File: src/rtl/spi_input_front_end_pkg.sv
// Shared constants for the SPI input front end: channel idle levels,
// channel indices and default debounce sizing.
package spi_input_front_end_pkg;

  localparam logic CS_IDLE   = 1'b1;
  localparam logic SCLK_IDLE = 1'b0;
  localparam logic MOSI_IDLE = 1'b0;

  localparam int DEF_WAIT_TIME     = 3;
  localparam int DEF_COUNTER_WIDTH = 3;

  localparam int NUM_CH  = 3;
  localparam int CH_CS   = 0;
  localparam int CH_SCLK = 1;
  localparam int CH_MOSI = 2;

  // Idle levels packed by channel index, used to seed each conditioner.
  localparam logic [NUM_CH-1:0] CH_INIT = {MOSI_IDLE, SCLK_IDLE, CS_IDLE};

endpackage

File: src/rtl/spi_input_front_end_input_conditioner.sv
// One pad channel: 2-flop synchronizer, persistence-counter debounce and
// registered one-cycle edge pulses aligned with the conditioned level change.
module input_conditioner #(
  parameter int   COUNTER_WIDTH = 3,
  parameter int   WAIT_TIME     = 3,
  parameter logic INIT          = 1'b0
) (
  input  logic clk,
  input  logic rst_n,
  input  logic noisy,
  output logic conditioned,
  output logic pos_edge,
  output logic neg_edge
);

  logic                     sync0, sync1;
  logic [COUNTER_WIDTH-1:0] cnt;

  always_ff @(posedge clk) begin
    if (!rst_n) begin
      sync0       <= INIT;
      sync1       <= INIT;
      conditioned <= INIT;
      cnt         <= '0;
      pos_edge    <= 1'b0;
      neg_edge    <= 1'b0;
    end else begin
      sync0    <= noisy;
      sync1    <= sync0;
      pos_edge <= 1'b0;
      neg_edge <= 1'b0;
      // Any return to the current level restarts the persistence count.
      if (sync1 == conditioned) begin
        cnt <= '0;
      end else if (cnt == COUNTER_WIDTH'(WAIT_TIME)) begin
        conditioned <= sync1;
        cnt         <= '0;
        pos_edge    <= sync1;
        neg_edge    <= ~sync1;
      end else begin
        cnt <= cnt + 1'b1;
      end
    end
  end

endmodule

File: src/rtl/spi_input_front_end.sv
// Conditions the raw SPI pads into the clk domain and gates sclk strobes
// to active frames (cs_cond low).
module spi_input_front_end
  import spi_input_front_end_pkg::*;
#(
  parameter int COUNTER_WIDTH = DEF_COUNTER_WIDTH,
  parameter int WAIT_TIME     = DEF_WAIT_TIME
) (
  input  logic clk,
  input  logic rst_n,
  input  logic sclk_raw,
  input  logic cs_raw,
  input  logic mosi_raw,
  output logic cs_cond,
  output logic cs_fall,
  output logic cs_rise,
  output logic mosi_cond,
  output logic sclk_pos,
  output logic sclk_neg
);

  logic [NUM_CH-1:0] raw, cond, pos, neg;

  assign raw[CH_CS]   = cs_raw;
  assign raw[CH_SCLK] = sclk_raw;
  assign raw[CH_MOSI] = mosi_raw;

  for (genvar i = 0; i < NUM_CH; i++) begin : g_ch
    input_conditioner #(
      .COUNTER_WIDTH (COUNTER_WIDTH),
      .WAIT_TIME     (WAIT_TIME),
      .INIT          (CH_INIT[i])
    ) u_cond (
      .clk         (clk),
      .rst_n       (rst_n),
      .noisy       (raw[i]),
      .conditioned (cond[i]),
      .pos_edge    (pos[i]),
      .neg_edge    (neg[i])
    );
  end

  assign cs_cond   = cond[CH_CS];
  assign cs_fall   = neg[CH_CS];
  assign cs_rise   = pos[CH_CS];
  assign mosi_cond = cond[CH_MOSI];

  // Gate on the already-updated cs level: a frame opening on the same edge
  // lets the strobe through, a frame closing on the same edge blocks it.
  assign sclk_pos = pos[CH_SCLK] & ~cond[CH_CS];
  assign sclk_neg = neg[CH_SCLK] & ~cond[CH_CS];

  logic unused_mosi_edges;
  assign unused_mosi_edges = &{1'b0, pos[CH_MOSI], neg[CH_MOSI], cond[CH_SCLK]};

endmodule
File: config.mk
export PLATFORM = asap7
export DESIGN_NAME = spi_input_front_end
export DESIGN_NICKNAME = d
export VERILOG_FILES = /design/src/rtl/spi_input_front_end_pkg.sv /design/src/rtl/spi_input_front_end_input_conditioner.sv /design/src/rtl/spi_input_front_end.sv
export SDC_FILE = /design/constraint.sdc
export NUM_CORES = 1
export LEC_CHECK = 0
export BUFFER_PORTS_ARGS = -buffer_cell BUFx2_ASAP7_75t_R
export CORE_UTILIZATION = 50
export CORNER = BC
export CTS_CLUSTER_DIAMETER = 25
export DETAILED_ROUTE_END_ITERATION = 12
export PLACE_DENSITY = 0.72
export SYNTH_ARGS = -nofsm -noshare
export SYNTH_HDL_FRONTEND = slang
export SYNTH_SLANG_ARGS = --single-unit
export TNS_END_PERCENT = 1
File: constraint.sdc
# times in ps, capacitances in fF
create_clock -name clk -period 130 [get_ports clk]
set_input_delay 6.5 -clock clk [delete_from_list [all_inputs] [get_ports clk]]
set_output_delay 6.5 -clock clk [all_outputs]
set_load 0.5 [all_outputs]
After elaboration in Yosys (flattened, before gate mapping). Index checks and enable logic that the tools add are counted.

Input port bits: 5. Bits in registers: 22. Output and inout port bits: 6. Word-level logic and storage cells: 44.

$add $sub $neg: 3. Bitwise logic cells: 11. Reductions and logical operators: 8. Eq/ne operators: 6.

Operators with widths (count): 3-bit OR reduction (5); 3-bit by 1-bit adder with 3-bit output (second input constant) (3); 3-bit by 2-bit == test with 1-bit output (second input constant) (3); 1-bit NOT (9); 2-bit AND reduction (3); 1-bit == test (3); 1-bit AND (2).

Depth between registers and ports, before layout. Gate-level depths: netlist of run 1.

Word-level depth: 3. Gate-level depth with buffers: 3. Mapped depth without buffers: 3.

By module. From an unflattened synthesis of run 1, not the netlist that was laid out.

Cells, all modules: 86. Area, all modules: 12.728 um2.

By module, submodules not included: input_conditioner (g_ch[1].u_cond ...) (sequential area each 2.333 um2, cells each 27, times used 2, area an instance 4.082 um2); input_conditioner (g_ch[0].u_cond) (sequential area each 2.333 um2, cells each 29, times used 1, area an instance 4.214 um2); spi_input_front_end (sequential area each 0.000 um2, cells each 3, times used 1, area an instance 0.350 um2).

Least setup slack after synthesis of run 1. No wires, ideal clock.

Path kind: register to register. From: reg g_ch[1].u_cond.cnt[0]. To: reg g_ch[1].u_cond.conditioned. Slack: 20.0 ps. Arrival time: 99.9 ps. Path buffers: 0. Library setup time: 10.1 ps. Clock period less this slack: 110.0 ps. Data required time: 119.9 ps. Stages on the path, launching flop included: 4. Path through: DFFHQNx1 -> NOR2x2 -> AO21x1 -> OA211x2.

Cells in the longest elaborated chain, start to end: 2.

RTL lines: start, declared (RTL line spi_input_front_end_input_conditioner.sv:17) `logic [COUNTER_WIDTH-1:0] cnt;`; start signal, assigned (RTL line spi_input_front_end_input_conditioner.sv:41) `cnt <= cnt + 1'b1;`; 3-bit by 2-bit == test with 1-bit output (RTL line spi_input_front_end_input_conditioner.sv:35) `end else if (cnt == COUNTER_WIDTH'(WAIT_TIME)) begin`; 2-bit AND reduction (no line); end signal, assigned (RTL line spi_input_front_end_input_conditioner.sv:36) `conditioned <= sync1;`; end, declared (RTL line spi_input_front_end_input_conditioner.sv:11) `output logic conditioned,`.

No other way between the ends. A chain may end at the register's enable or synchronous reset.

Worst setup path in the final report of run 1.
From: reg g_ch[0].u_cond.conditioned. To: out sclk_neg.

Cells in the longest elaborated chain, start to end: 2.

RTL lines: start, declared (RTL line spi_input_front_end_input_conditioner.sv:11); start signal, assigned (RTL line spi_input_front_end_input_conditioner.sv:36); 1-bit NOT (RTL line spi_input_front_end.sv:51) `assign sclk_neg = neg[CH_SCLK] & ~cond[CH_CS];`; 1-bit AND (RTL line spi_input_front_end.sv:51); end, declared (RTL line spi_input_front_end.sv:19) `output logic sclk_neg`.

No other way between the ends.

==> metrics.yaml, run 1 <==
min_path:
  worstHoldPathType: "input pin to register"
cts:
  cts-root-buf: "BUFx2"
  htreeDepth: 1
  clkTransAtPathRegs_ps: 24
  cts_tree: "built"
  numCtsBuffers: 3
  cts.sinks: 22
  clk_latency_ps: 34
  clockBufferDepth: 2
drt:
  wl_per_cell_um: 1.05
  drtIter0Drc: 4
  vias: 650
  drc: 0
  drt-total-wl_um: 136
  via_per_inst: 5.04
  wl_m4_um: 11
  m3_length_um: 65
  drtPass1Iterations: 4
  ant_nets: 0
  wl_m2_um: 52
logic_synthesis:
  ys_warn_count: 1
  synthTopCellsByArea: "DFFHQNx1 (56%), XOR2x2 (8.4%), AND3x1 (6.9%)"
  yosysTopAreaCell: "DFFHQNx1"
  netlist_instances: 75
  syn-num-nets: 80
  synth-seq-cells: 22
  synth_top_area_share_pct: 55.8
  avgSynthCellArea_sq_um: 0.153
  synth-seq-area-share_pct: 55.8
  synth_cell_type_count: 19
  netlist_area_sq_um: 11.5
timing:
  skew_ps: 2.25
  tightest_slew_ps: 50.6
  fmax_ghz: 8.14
  maxSlewHeadroom_pct: 84.2
  final-setup-viol-count: 0
  setup_tns_ps: 0
  hold_viol_final: 0
  min_period_ps: 123
  grt_setup_unrepaired: "no"
  drv_slew: 0
  min_period_over_period_pct: 94.5
  worst_hold_slack_ps: 4.54
worst_setup_path:
  crit_type: "register to output pin"
  r2r-start: "g_ch[0].u_cond.conditioned"
  end_kind: "output pin"
  r2r_end: "g_ch[0].u_cond.cnt[0]"
  worstPathArrival_ps: 116
  crit_start: "g_ch[0].u_cond.conditioned"
  rr_worst_depth: 3
  path_max_fanout: 4
  cp-start-kind: "register"
  r2r_slack_ps: 17
  worstPathRequired_ps: 124
  cp-endpoint: "sclk_neg"
job:
  timing.max_cap.violations: 0
power:
  p_sw_share_pct: 21.6
  seqPwrFrac_pct: 68.0
  powerDensity_nw_per_um2: 27600
  clockPowerShare_pct: 26.6
  p_leak_uw: 0.00798
  comb_power_share_pct: 5.4
  switchingPower_uw: 82.8
  p_int_uw: 300
  p_total_uw: 383
  ir_worst_vdd_mv: 8.22
place:
  place_area_sq_um: 13.0
  dp_hpwl_um: 96.9
  place_congestion: 0.485
  io_buffers: 10
floorplan:
  die_w_um: 6.79
  dieArea_sq_um: 46.1
  core_area_sq_um: 21.8
  die_h_um: 6.79
  fp-row-count: 17
  start_util_pct: 52.7
  ios: 11
layout:
  fillCellCount: 114
  fin_nets: 102
  finish.instance_area_sq_um: 13.9
  diodes: 0
  area.growth.synth_to_final_pct: 20.8
  final_core_util_pct: 63.6
  layout-drive-gt1-share_pct: 36.8
global_route:
  grt_use_total_pct: 4.29
  overflow: 0
  grt_first_pass_wirelength_um: 237
  grt_max_degree: 20
  grt_pass1_vias: 630
run_status:
  outcome: "complete, no violations"
[stage by stage]
step           instances  setup slack, ps
6_report             129             7.20
5_1_grt              129             2.59
4_1_cts              127             1.07
3_5_place_dp         117             15.4
3_3_place_gp         117             18.4
2_1_floorplan         75             20.0
[sequential cells by signal, summed over array words and instances, names as in the netlist]
register and cells:
g_ch.u_cond.sync0 3, g_ch.u_cond.conditioned 3, g_ch.u_cond.cnt 9, g_ch.u_cond.neg_edge 2
g_ch.u_cond.sync1 3, g_ch.u_cond.pos_edge 2
[cell type report]
type | instances | area (sq um) | area share (%)
multi-input combinational | 42 | 4.43 | 31.9
tap | 34 | 0.991 | 7.14
sequential | 22 | 6.42 | 46.2
inverter | 9 | 0.408 | 2.94
clock buffer | 3 | 0.219 | 1.58
timing repair buffer | 19 | 1.41 | 10.2
[worst max-delay path, cell delays in order (launching register included)]
cell	delay, ps
DFFHQNx1	46
INVx2	13
NOR2x1	10
BUFx2	14
[cell usage after synthesis (all sizes together)]
cell    number
DFFHQN      22
OR4          1
AND3         9
OR2          2
OAI21        1
XOR2         6
INV          9
AOI21        2
OA211        1
AND2         2
NOR2         9
BUF          2
AND4         1
AO21         2
AND5         4
NAND2        2
[worst min-delay path by stage]
stage / from / end / cells after the start
2_1_floorplan: sclk_raw / g_ch[1].u_cond.sync0 / 1
3_3_place_gp: sclk_raw / g_ch[1].u_cond.sync0 / 2
3_5_place_dp: mosi_raw / g_ch[2].u_cond.sync0 / 2
4_1_cts: rst_n / g_ch[0].u_cond.sync1 / 3
5_1_grt: mosi_raw / g_ch[2].u_cond.sync0 / 4
6_report: rst_n / g_ch[0].u_cond.sync1 / 3
[repair_timing]
| item | in CTS | in global routing |
|---|---|---|
| gates resized for setup | 0 | 0 |
| setup endpoints to repair | 0 | 2 |
| setup buffers | 0 | 2 |
| hold buffers | 7 | 0 |
| hold endpoints to repair | 12 | 0 |
[metal layers]
| layer | vias to the layer above | global-route usage [%] | share of wire, % |
|---|---|---|---|
| M1 | 286 | - | - |
| M6 | 0 | 0 | 0 |
| M3 | 26 | 8.87 | 48 |
| M4 | 13 | 2.57 | 8.1 |
| M7 | - | 0 | 0 |
| M2 | 325 | 7.57 | 38 |
| M5 | 0 | 2.05 | 4.4 |
[cells by family after synthesis]
kind of cell	Yosys count	synth area share (%)
AO/OA/AOI/OAI	6	5.58
XOR/XNOR	6	8.38
buffers and inverters	11	5.58
flip-flops	22	55.8
AND/OR/NAND/NOR	30	24.6
[power by group through the flow]
| stage | logic, uW | clock network (uW) | registers, uW |
|---|---|---|---|
| after global routing | 21.6 | 112 | 261 |
| after floorplan | 15.1 | 0 | 270 |
| after global placement | 16.0 | 0 | 271 |
| after detailed placement | 16.1 | 0 | 271 |
| final | 20.7 | 102 | 260 |
| after CTS | 20.7 | 105 | 260 |
[layout by cell type (no fill, tap or decap)]
| master | netlist | routed |
|---|---|---|
| OAI21x1 | 1 | 1 |
| NOR2x2 | 1 | 1 |
| INVx2 | 1 | 1 |
| INVx1 | 8 | 8 |
| BUFx3 | 1 | 2 |
| DFFHQNx1 | 22 | 22 |
| AND5x1 | 4 | 4 |
| OR4x1 | 1 | 1 |
| AND2x2 | 2 | 2 |
| AND4x1 | 1 | 1 |
| AND3x1 | 9 | 9 |
| XOR2x2 | 6 | 6 |
| AOI21x1 | 2 | 2 |
| OR2x2 | 2 | 2 |
| BUFx2 | 0 | 20 |
| AO21x1 | 2 | 2 |
| NAND2x1 | 2 | 2 |
| OA211x2 | 1 | 1 |
| NOR2x1 | 8 | 8 |
Power figures use the tool's default switching activity.
==> inputs of run 2 (changes only) <==
--- a/config.mk
+++ b/config.mk
@@ -10,7 +10,7 @@
 export CORNER = BC
 export CTS_CLUSTER_DIAMETER = 25
 export DETAILED_ROUTE_END_ITERATION = 12
-export PLACE_DENSITY = 0.72
+export PLACE_DENSITY = 0.77
 export SYNTH_ARGS = -nofsm -noshare
 export SYNTH_HDL_FRONTEND = slang
 export SYNTH_SLANG_ARGS = --single-unit
==> metrics.yaml, run 2 (same netlist as run 1, synthesis figures left out) <==
run_status:
  outcome: "complete, no violations"
worst_setup_path:
  max_stage_delay_ps: 47
  rr_worst_depth: 3
  crit_start: "g_ch[0].u_cond.conditioned"
  worstPathArrival_ps: 118
  path_cells: "INVx2 -> NOR2x1 -> BUFx2"
  slowest_stage: "DFFHQNx1"
  r2r_end: "g_ch[0].u_cond.cnt[0]"
  end_kind: "output pin"
  cp-endpoint: "sclk_pos"
  r2r_slack_ps: 16
  path_max_fanout: 4
  crit_type: "register to output pin"
  r2r-start: "g_ch[0].u_cond.conditioned"
  worstPathRequired_ps: 124
  cp-start-kind: "register"
cts:
  cts.sinks: 22
  clk_latency_ps: 34
  htreeDepth: 1
  cts-root-buf: "BUFx2"
  numCtsBuffers: 3
  clockBufferDepth: 2
  clkTransAtPathRegs_ps: 27
  cts_tree: "built"
  ctsResizeCount: 0
place:
  dp_hpwl_um: 104
  place_area_sq_um: 13.0
  io_buffers: 10
  dp_cells: 117
  pre_cts_slack_ps: 15.5
  place_congestion: 0.488
floorplan:
  dieArea_sq_um: 46.1
  die_h_um: 6.79
  fp-row-count: 17
  core_area_sq_um: 21.8
  ios: 11
  start_util_pct: 52.7
  die_w_um: 6.79
power:
  p_leak_uw: 0.00807
  ir_worst_vdd_mv: 10.5
  powerDensity_nw_per_um2: 29000
  p_total_uw: 406
timing:
  hold_viol_final: 0
  min_period_ps: 125
  layout_setup_ws_ps: 5.50
  drv_slew: 0
  fmax_ghz: 8.03
  maxSlewHeadroom_pct: 83.4
  skew_ps: 2.75
  min_period_over_period_pct: 95.8
  tightest_slew_ps: 53.0
  final-setup-viol-count: 0
layout:
  final-instance-count-excl-fill: 130
  finish.instance_area_sq_um: 14.0
  final_core_util_pct: 64.2
  layout_common_cells: "DFFHQNx1 (22), BUFx2 (20), AND3x1 (9)"
  largest_reg_flops: 9
  diodes: 0
  fin_nets: 102
  layout-drive-gt1-share_pct: 37.5
  area.growth.synth_to_final_pct: 21.8
  top_register: "g_ch.u_cond.cnt"
  final_common_cell: "DFFHQNx1"
drt:
  wl_per_cell_um: 1.12
  drt-total-wl_um: 145
  ant_nets: 0
  drtPass1Iterations: 2
  via_per_inst: 5.18
  drtIter0Drc: 13
  vias: 674
  drc: 0
global_route:
  grt_use_total_pct: 4.28
  grt_max_degree: 20
  grt_pass1_vias: 689
  overflow: 0
  grt_first_pass_wirelength_um: 247
job:
  timing.max_cap.violations: 0
min_path:
  worstHoldStart: "mosi_raw"
  worstHoldPathType: "input pin to register"
run 2: changes by cell type in the layout (fill, tap and decap cells not counted), sizes merged:
cell	change
BUF	+1
run 2: worst max-delay path, delay by kind of cell, from the launching register on:
family	cells	cell delay, ps
DFF	1	47
buffers and inverters	2	27
and+or+nand+nor	1	10
run 2: through the flow:
stage               setup TNS (ps)  hold WS, ps
global placement                 0         20.3
global route               -0.0927         3.44
CTS                              0         3.02
finish                           0         4.31
detailed placement               0         20.5
floorplan                        0         8.65
run 2: report_power, final:
| part | switching (uW) | internal [uW] | leakage [uW] |
|---|---|---|---|
| registers | 3.63 | 257 | 0.00351 |
| clock network | 75.1 | 50.0 | 0.000217 |
| logic | 8.88 | 11.9 | 0.00434 |
run 2: worst min path at each step:
stage,to,slack (ps),cells after the start
final,g_ch[2].u_cond.sync0,4,4
after global routing,g_ch[2].u_cond.sync0,3,4
after CTS,g_ch[0].u_cond.sync1,3,3
after detailed placement,g_ch[2].u_cond.sync0,21,2
after global placement,g_ch[2].u_cond.sync0,20,2
after floorplan,g_ch[1].u_cond.sync0,9,1
run 2: metal layers:
layer | track usage (%) | wire length [um]
M2 | 6.86 | 51
M3 | 10.2 | 79
M4 | 2.38 | 9
M5 | 1.17 | 5
M6 | 0 | 0
M7 | 0 | 0
run 2: layout make-up:
type                    instances  area [sq um]
clock buffers                   4         0.335
repair buffers                 19          1.41
inverters                       9         0.408
flip-flops and latches         22          6.42
well taps                      34         0.991
multi-input cells              42          4.43
fillers                       111          7.81
run 2: repair_timing:
action / CTS / global route
hold buffers: 7 / 0
setup buffers: 0 / 2
setup endpoints to repair: 0 / 2
endpoints found under the hold margin: 14 / 0
==> inputs of run 3 (changes only) <==
--- a/config.mk
+++ b/config.mk
@@ -11,6 +11,7 @@
 export CTS_CLUSTER_DIAMETER = 25
 export DETAILED_ROUTE_END_ITERATION = 12
 export PLACE_DENSITY = 0.77
+export RECOVER_POWER = 50
 export SYNTH_ARGS = -nofsm -noshare
 export SYNTH_HDL_FRONTEND = slang
 export SYNTH_SLANG_ARGS = --single-unit
==> constraint.sdc (replaced) <==
# times in ps, capacitances in fF
create_clock -name clk -period 130 [get_ports clk]
set_input_delay 26 -clock clk [delete_from_list [all_inputs] [get_ports clk]]
set_output_delay 26 -clock clk [all_outputs]
set_load 0.5 [all_outputs]
==> metrics.yaml, run 3 (same netlist as run 1, synthesis figures left out) <==
timing:
  drv_slew: 0
  fmax_ghz: 7.15
  min_period_ps: 140
  setup_tns_ps: -23.9
  maxSlewHeadroom_pct: 84.9
  hold_viol_final: 0
  min_period_over_period_pct: 108
  final-setup-viol-count: 3
  grt_setup_unrepaired: "yes"
  skew_ps: 2.45
  layout_setup_ws_ps: -9.93
  tightest_slew_ps: 48.4
job:
  timing.max_cap.violations: 0
worst_setup_path:
  end_kind: "output pin"
  worstPathRequired_ps: 104
  worstPathArrival_ps: 114
  cp-start-kind: "register"
  path_max_fanout: 4
  crit_type: "register to output pin"
cts:
  cts-root-buf: "BUFx2"
  clockBufferDepth: 2
  cts.sinks: 22
  cts_tree: "built"
  clk_latency_ps: 35
  clkTransAtPathRegs_ps: 27
  htreeDepth: 1
  numCtsBuffers: 3
global_route:
  grtUsagem2_pct: 7.93
  grt_pass1_vias: 626
  grtUsagem3_pct: 9.09
  grt.busiest_layer: "M3"
  grt_use_total_pct: 4.35
  overflow: 0
  grt_first_pass_wirelength_um: 241
  grt_max_degree: 20
  m4_usage_pct: 2.38
place:
  pre_cts_slack_ps: 13.5
  io_buffers: 10
  dp_cells: 118
  place_congestion: 0.489
  dp_hpwl_um: 98.7
run_status:
  outcome: "complete, but fails checks"
  violations: "negative setup slack"
drt:
  wl_per_cell_um: 1.07
  drc: 0
  m3_length_um: 69
  wl_m2_um: 50
  wl_m4_um: 10
  drtIter0Drc: 17
  drtPass1Iterations: 3
  vias: 626
  ant_nets: 0
  drt-total-wl_um: 135
  via_per_inst: 4.97
power:
  p_total_uw: 406
  p_int_uw: 317
  p_sw_share_pct: 21.8
  clockPowerShare_pct: 31.2
  comb_power_share_pct: 4.5
  ir_worst_vdd_mv: 8.73
  p_leak_uw: 0.00802
  switchingPower_uw: 88.6
  seqPwrFrac_pct: 64.2
  powerDensity_nw_per_um2: 29500
floorplan:
  start_util_pct: 52.7
  die_h_um: 6.79
  die_w_um: 6.79
  dieArea_sq_um: 46.1
  fp-row-count: 17
  ios: 11
  core_area_sq_um: 21.8
layout:
  final-instance-count-excl-fill: 126
  diodes: 0
  top_register: "g_ch.u_cond.cnt"
  area.growth.synth_to_final_pct: 19.8
  final_core_util_pct: 63.1
  fillCellCount: 115
  layout-drive-gt1-share_pct: 34.8
  fin_nets: 98
  largest_reg_flops: 9
  final_common_cell: "DFFHQNx1"
  layout_common_cells: "DFFHQNx1 (22), BUFx2 (12), AND3x1 (9)"
min_path:
  worstHoldPathType: "input pin to register"
## run 3: cell types whose count changed in the layout (fill, tap and decap cells not counted), sizes merged
cell | previous run | this run
BUF | 23 | 19
## run 3: critical path, cell delays in order (launching register included)
cell	delay [ps]
DFFHQNx1	44
INVx2	13
NOR2x1	8
BUFx3	13
## run 3: area by class of cell
type	instances	area [sq um]	share of cell area [%]
multi-input combinational	42	4.43	32.2
timing repair buffer	15	1.18	8.58
inverter	9	0.408	2.97
tap	34	0.991	7.20
sequential	22	6.42	46.6
clock buffer	4	0.335	2.44
## run 3: power groups by stage
stage	Combinational (uW)	Clock, uW	Sequential (uW)
2_1_floorplan	15.1	0	270
3_3_place_gp	16.7	0	271
3_5_place_dp	17.0	0	271
4_1_cts	18.4	128	261
5_1_grt	19.1	136	261
6_report	18.3	127	261
## run 3: final timing paths
check	slack, ps	cells past startpoint	end	startpoint
max	-10	3	sclk_neg	g_ch[0].u_cond.conditioned
min	2	2	g_ch[0].u_cond.sync0	cs_raw
max reg2reg	18	3	g_ch[0].u_cond.cnt[1]	g_ch[0].u_cond.conditioned
min reg2reg	32	1	g_ch[0].u_cond.sync1	g_ch[0].u_cond.sync0
## run 3: per-layer routing
layer,vias to the layer above,part of all wire [%]
M7,-,0
M6,0,0
M5,0,3.7
M4,8,7.4
M3,23,51
M2,316,37
M1,279,-
## run 3: stage by stage
stage | hold slack (ps) | instance area (sq um)
detailed placement | 31.2 | 13.1
finish | 2.40 | 13.8
global route | 0.548 | 13.8
CTS | 1.85 | 13.7
global placement | 31.0 | 13.1
floorplan | 28.2 | 11.5
## run 3: repair_timing
action / in CTS / in global routing
resized for setup: 2 / 1
setup buffers: 2 / 0
endpoints found under the hold margin: 2 / 0
endpoints found under the setup margin: 3 / 4
pin swaps: 2 / 0
hold buffers: 2 / 0
cloned: 0 / 0
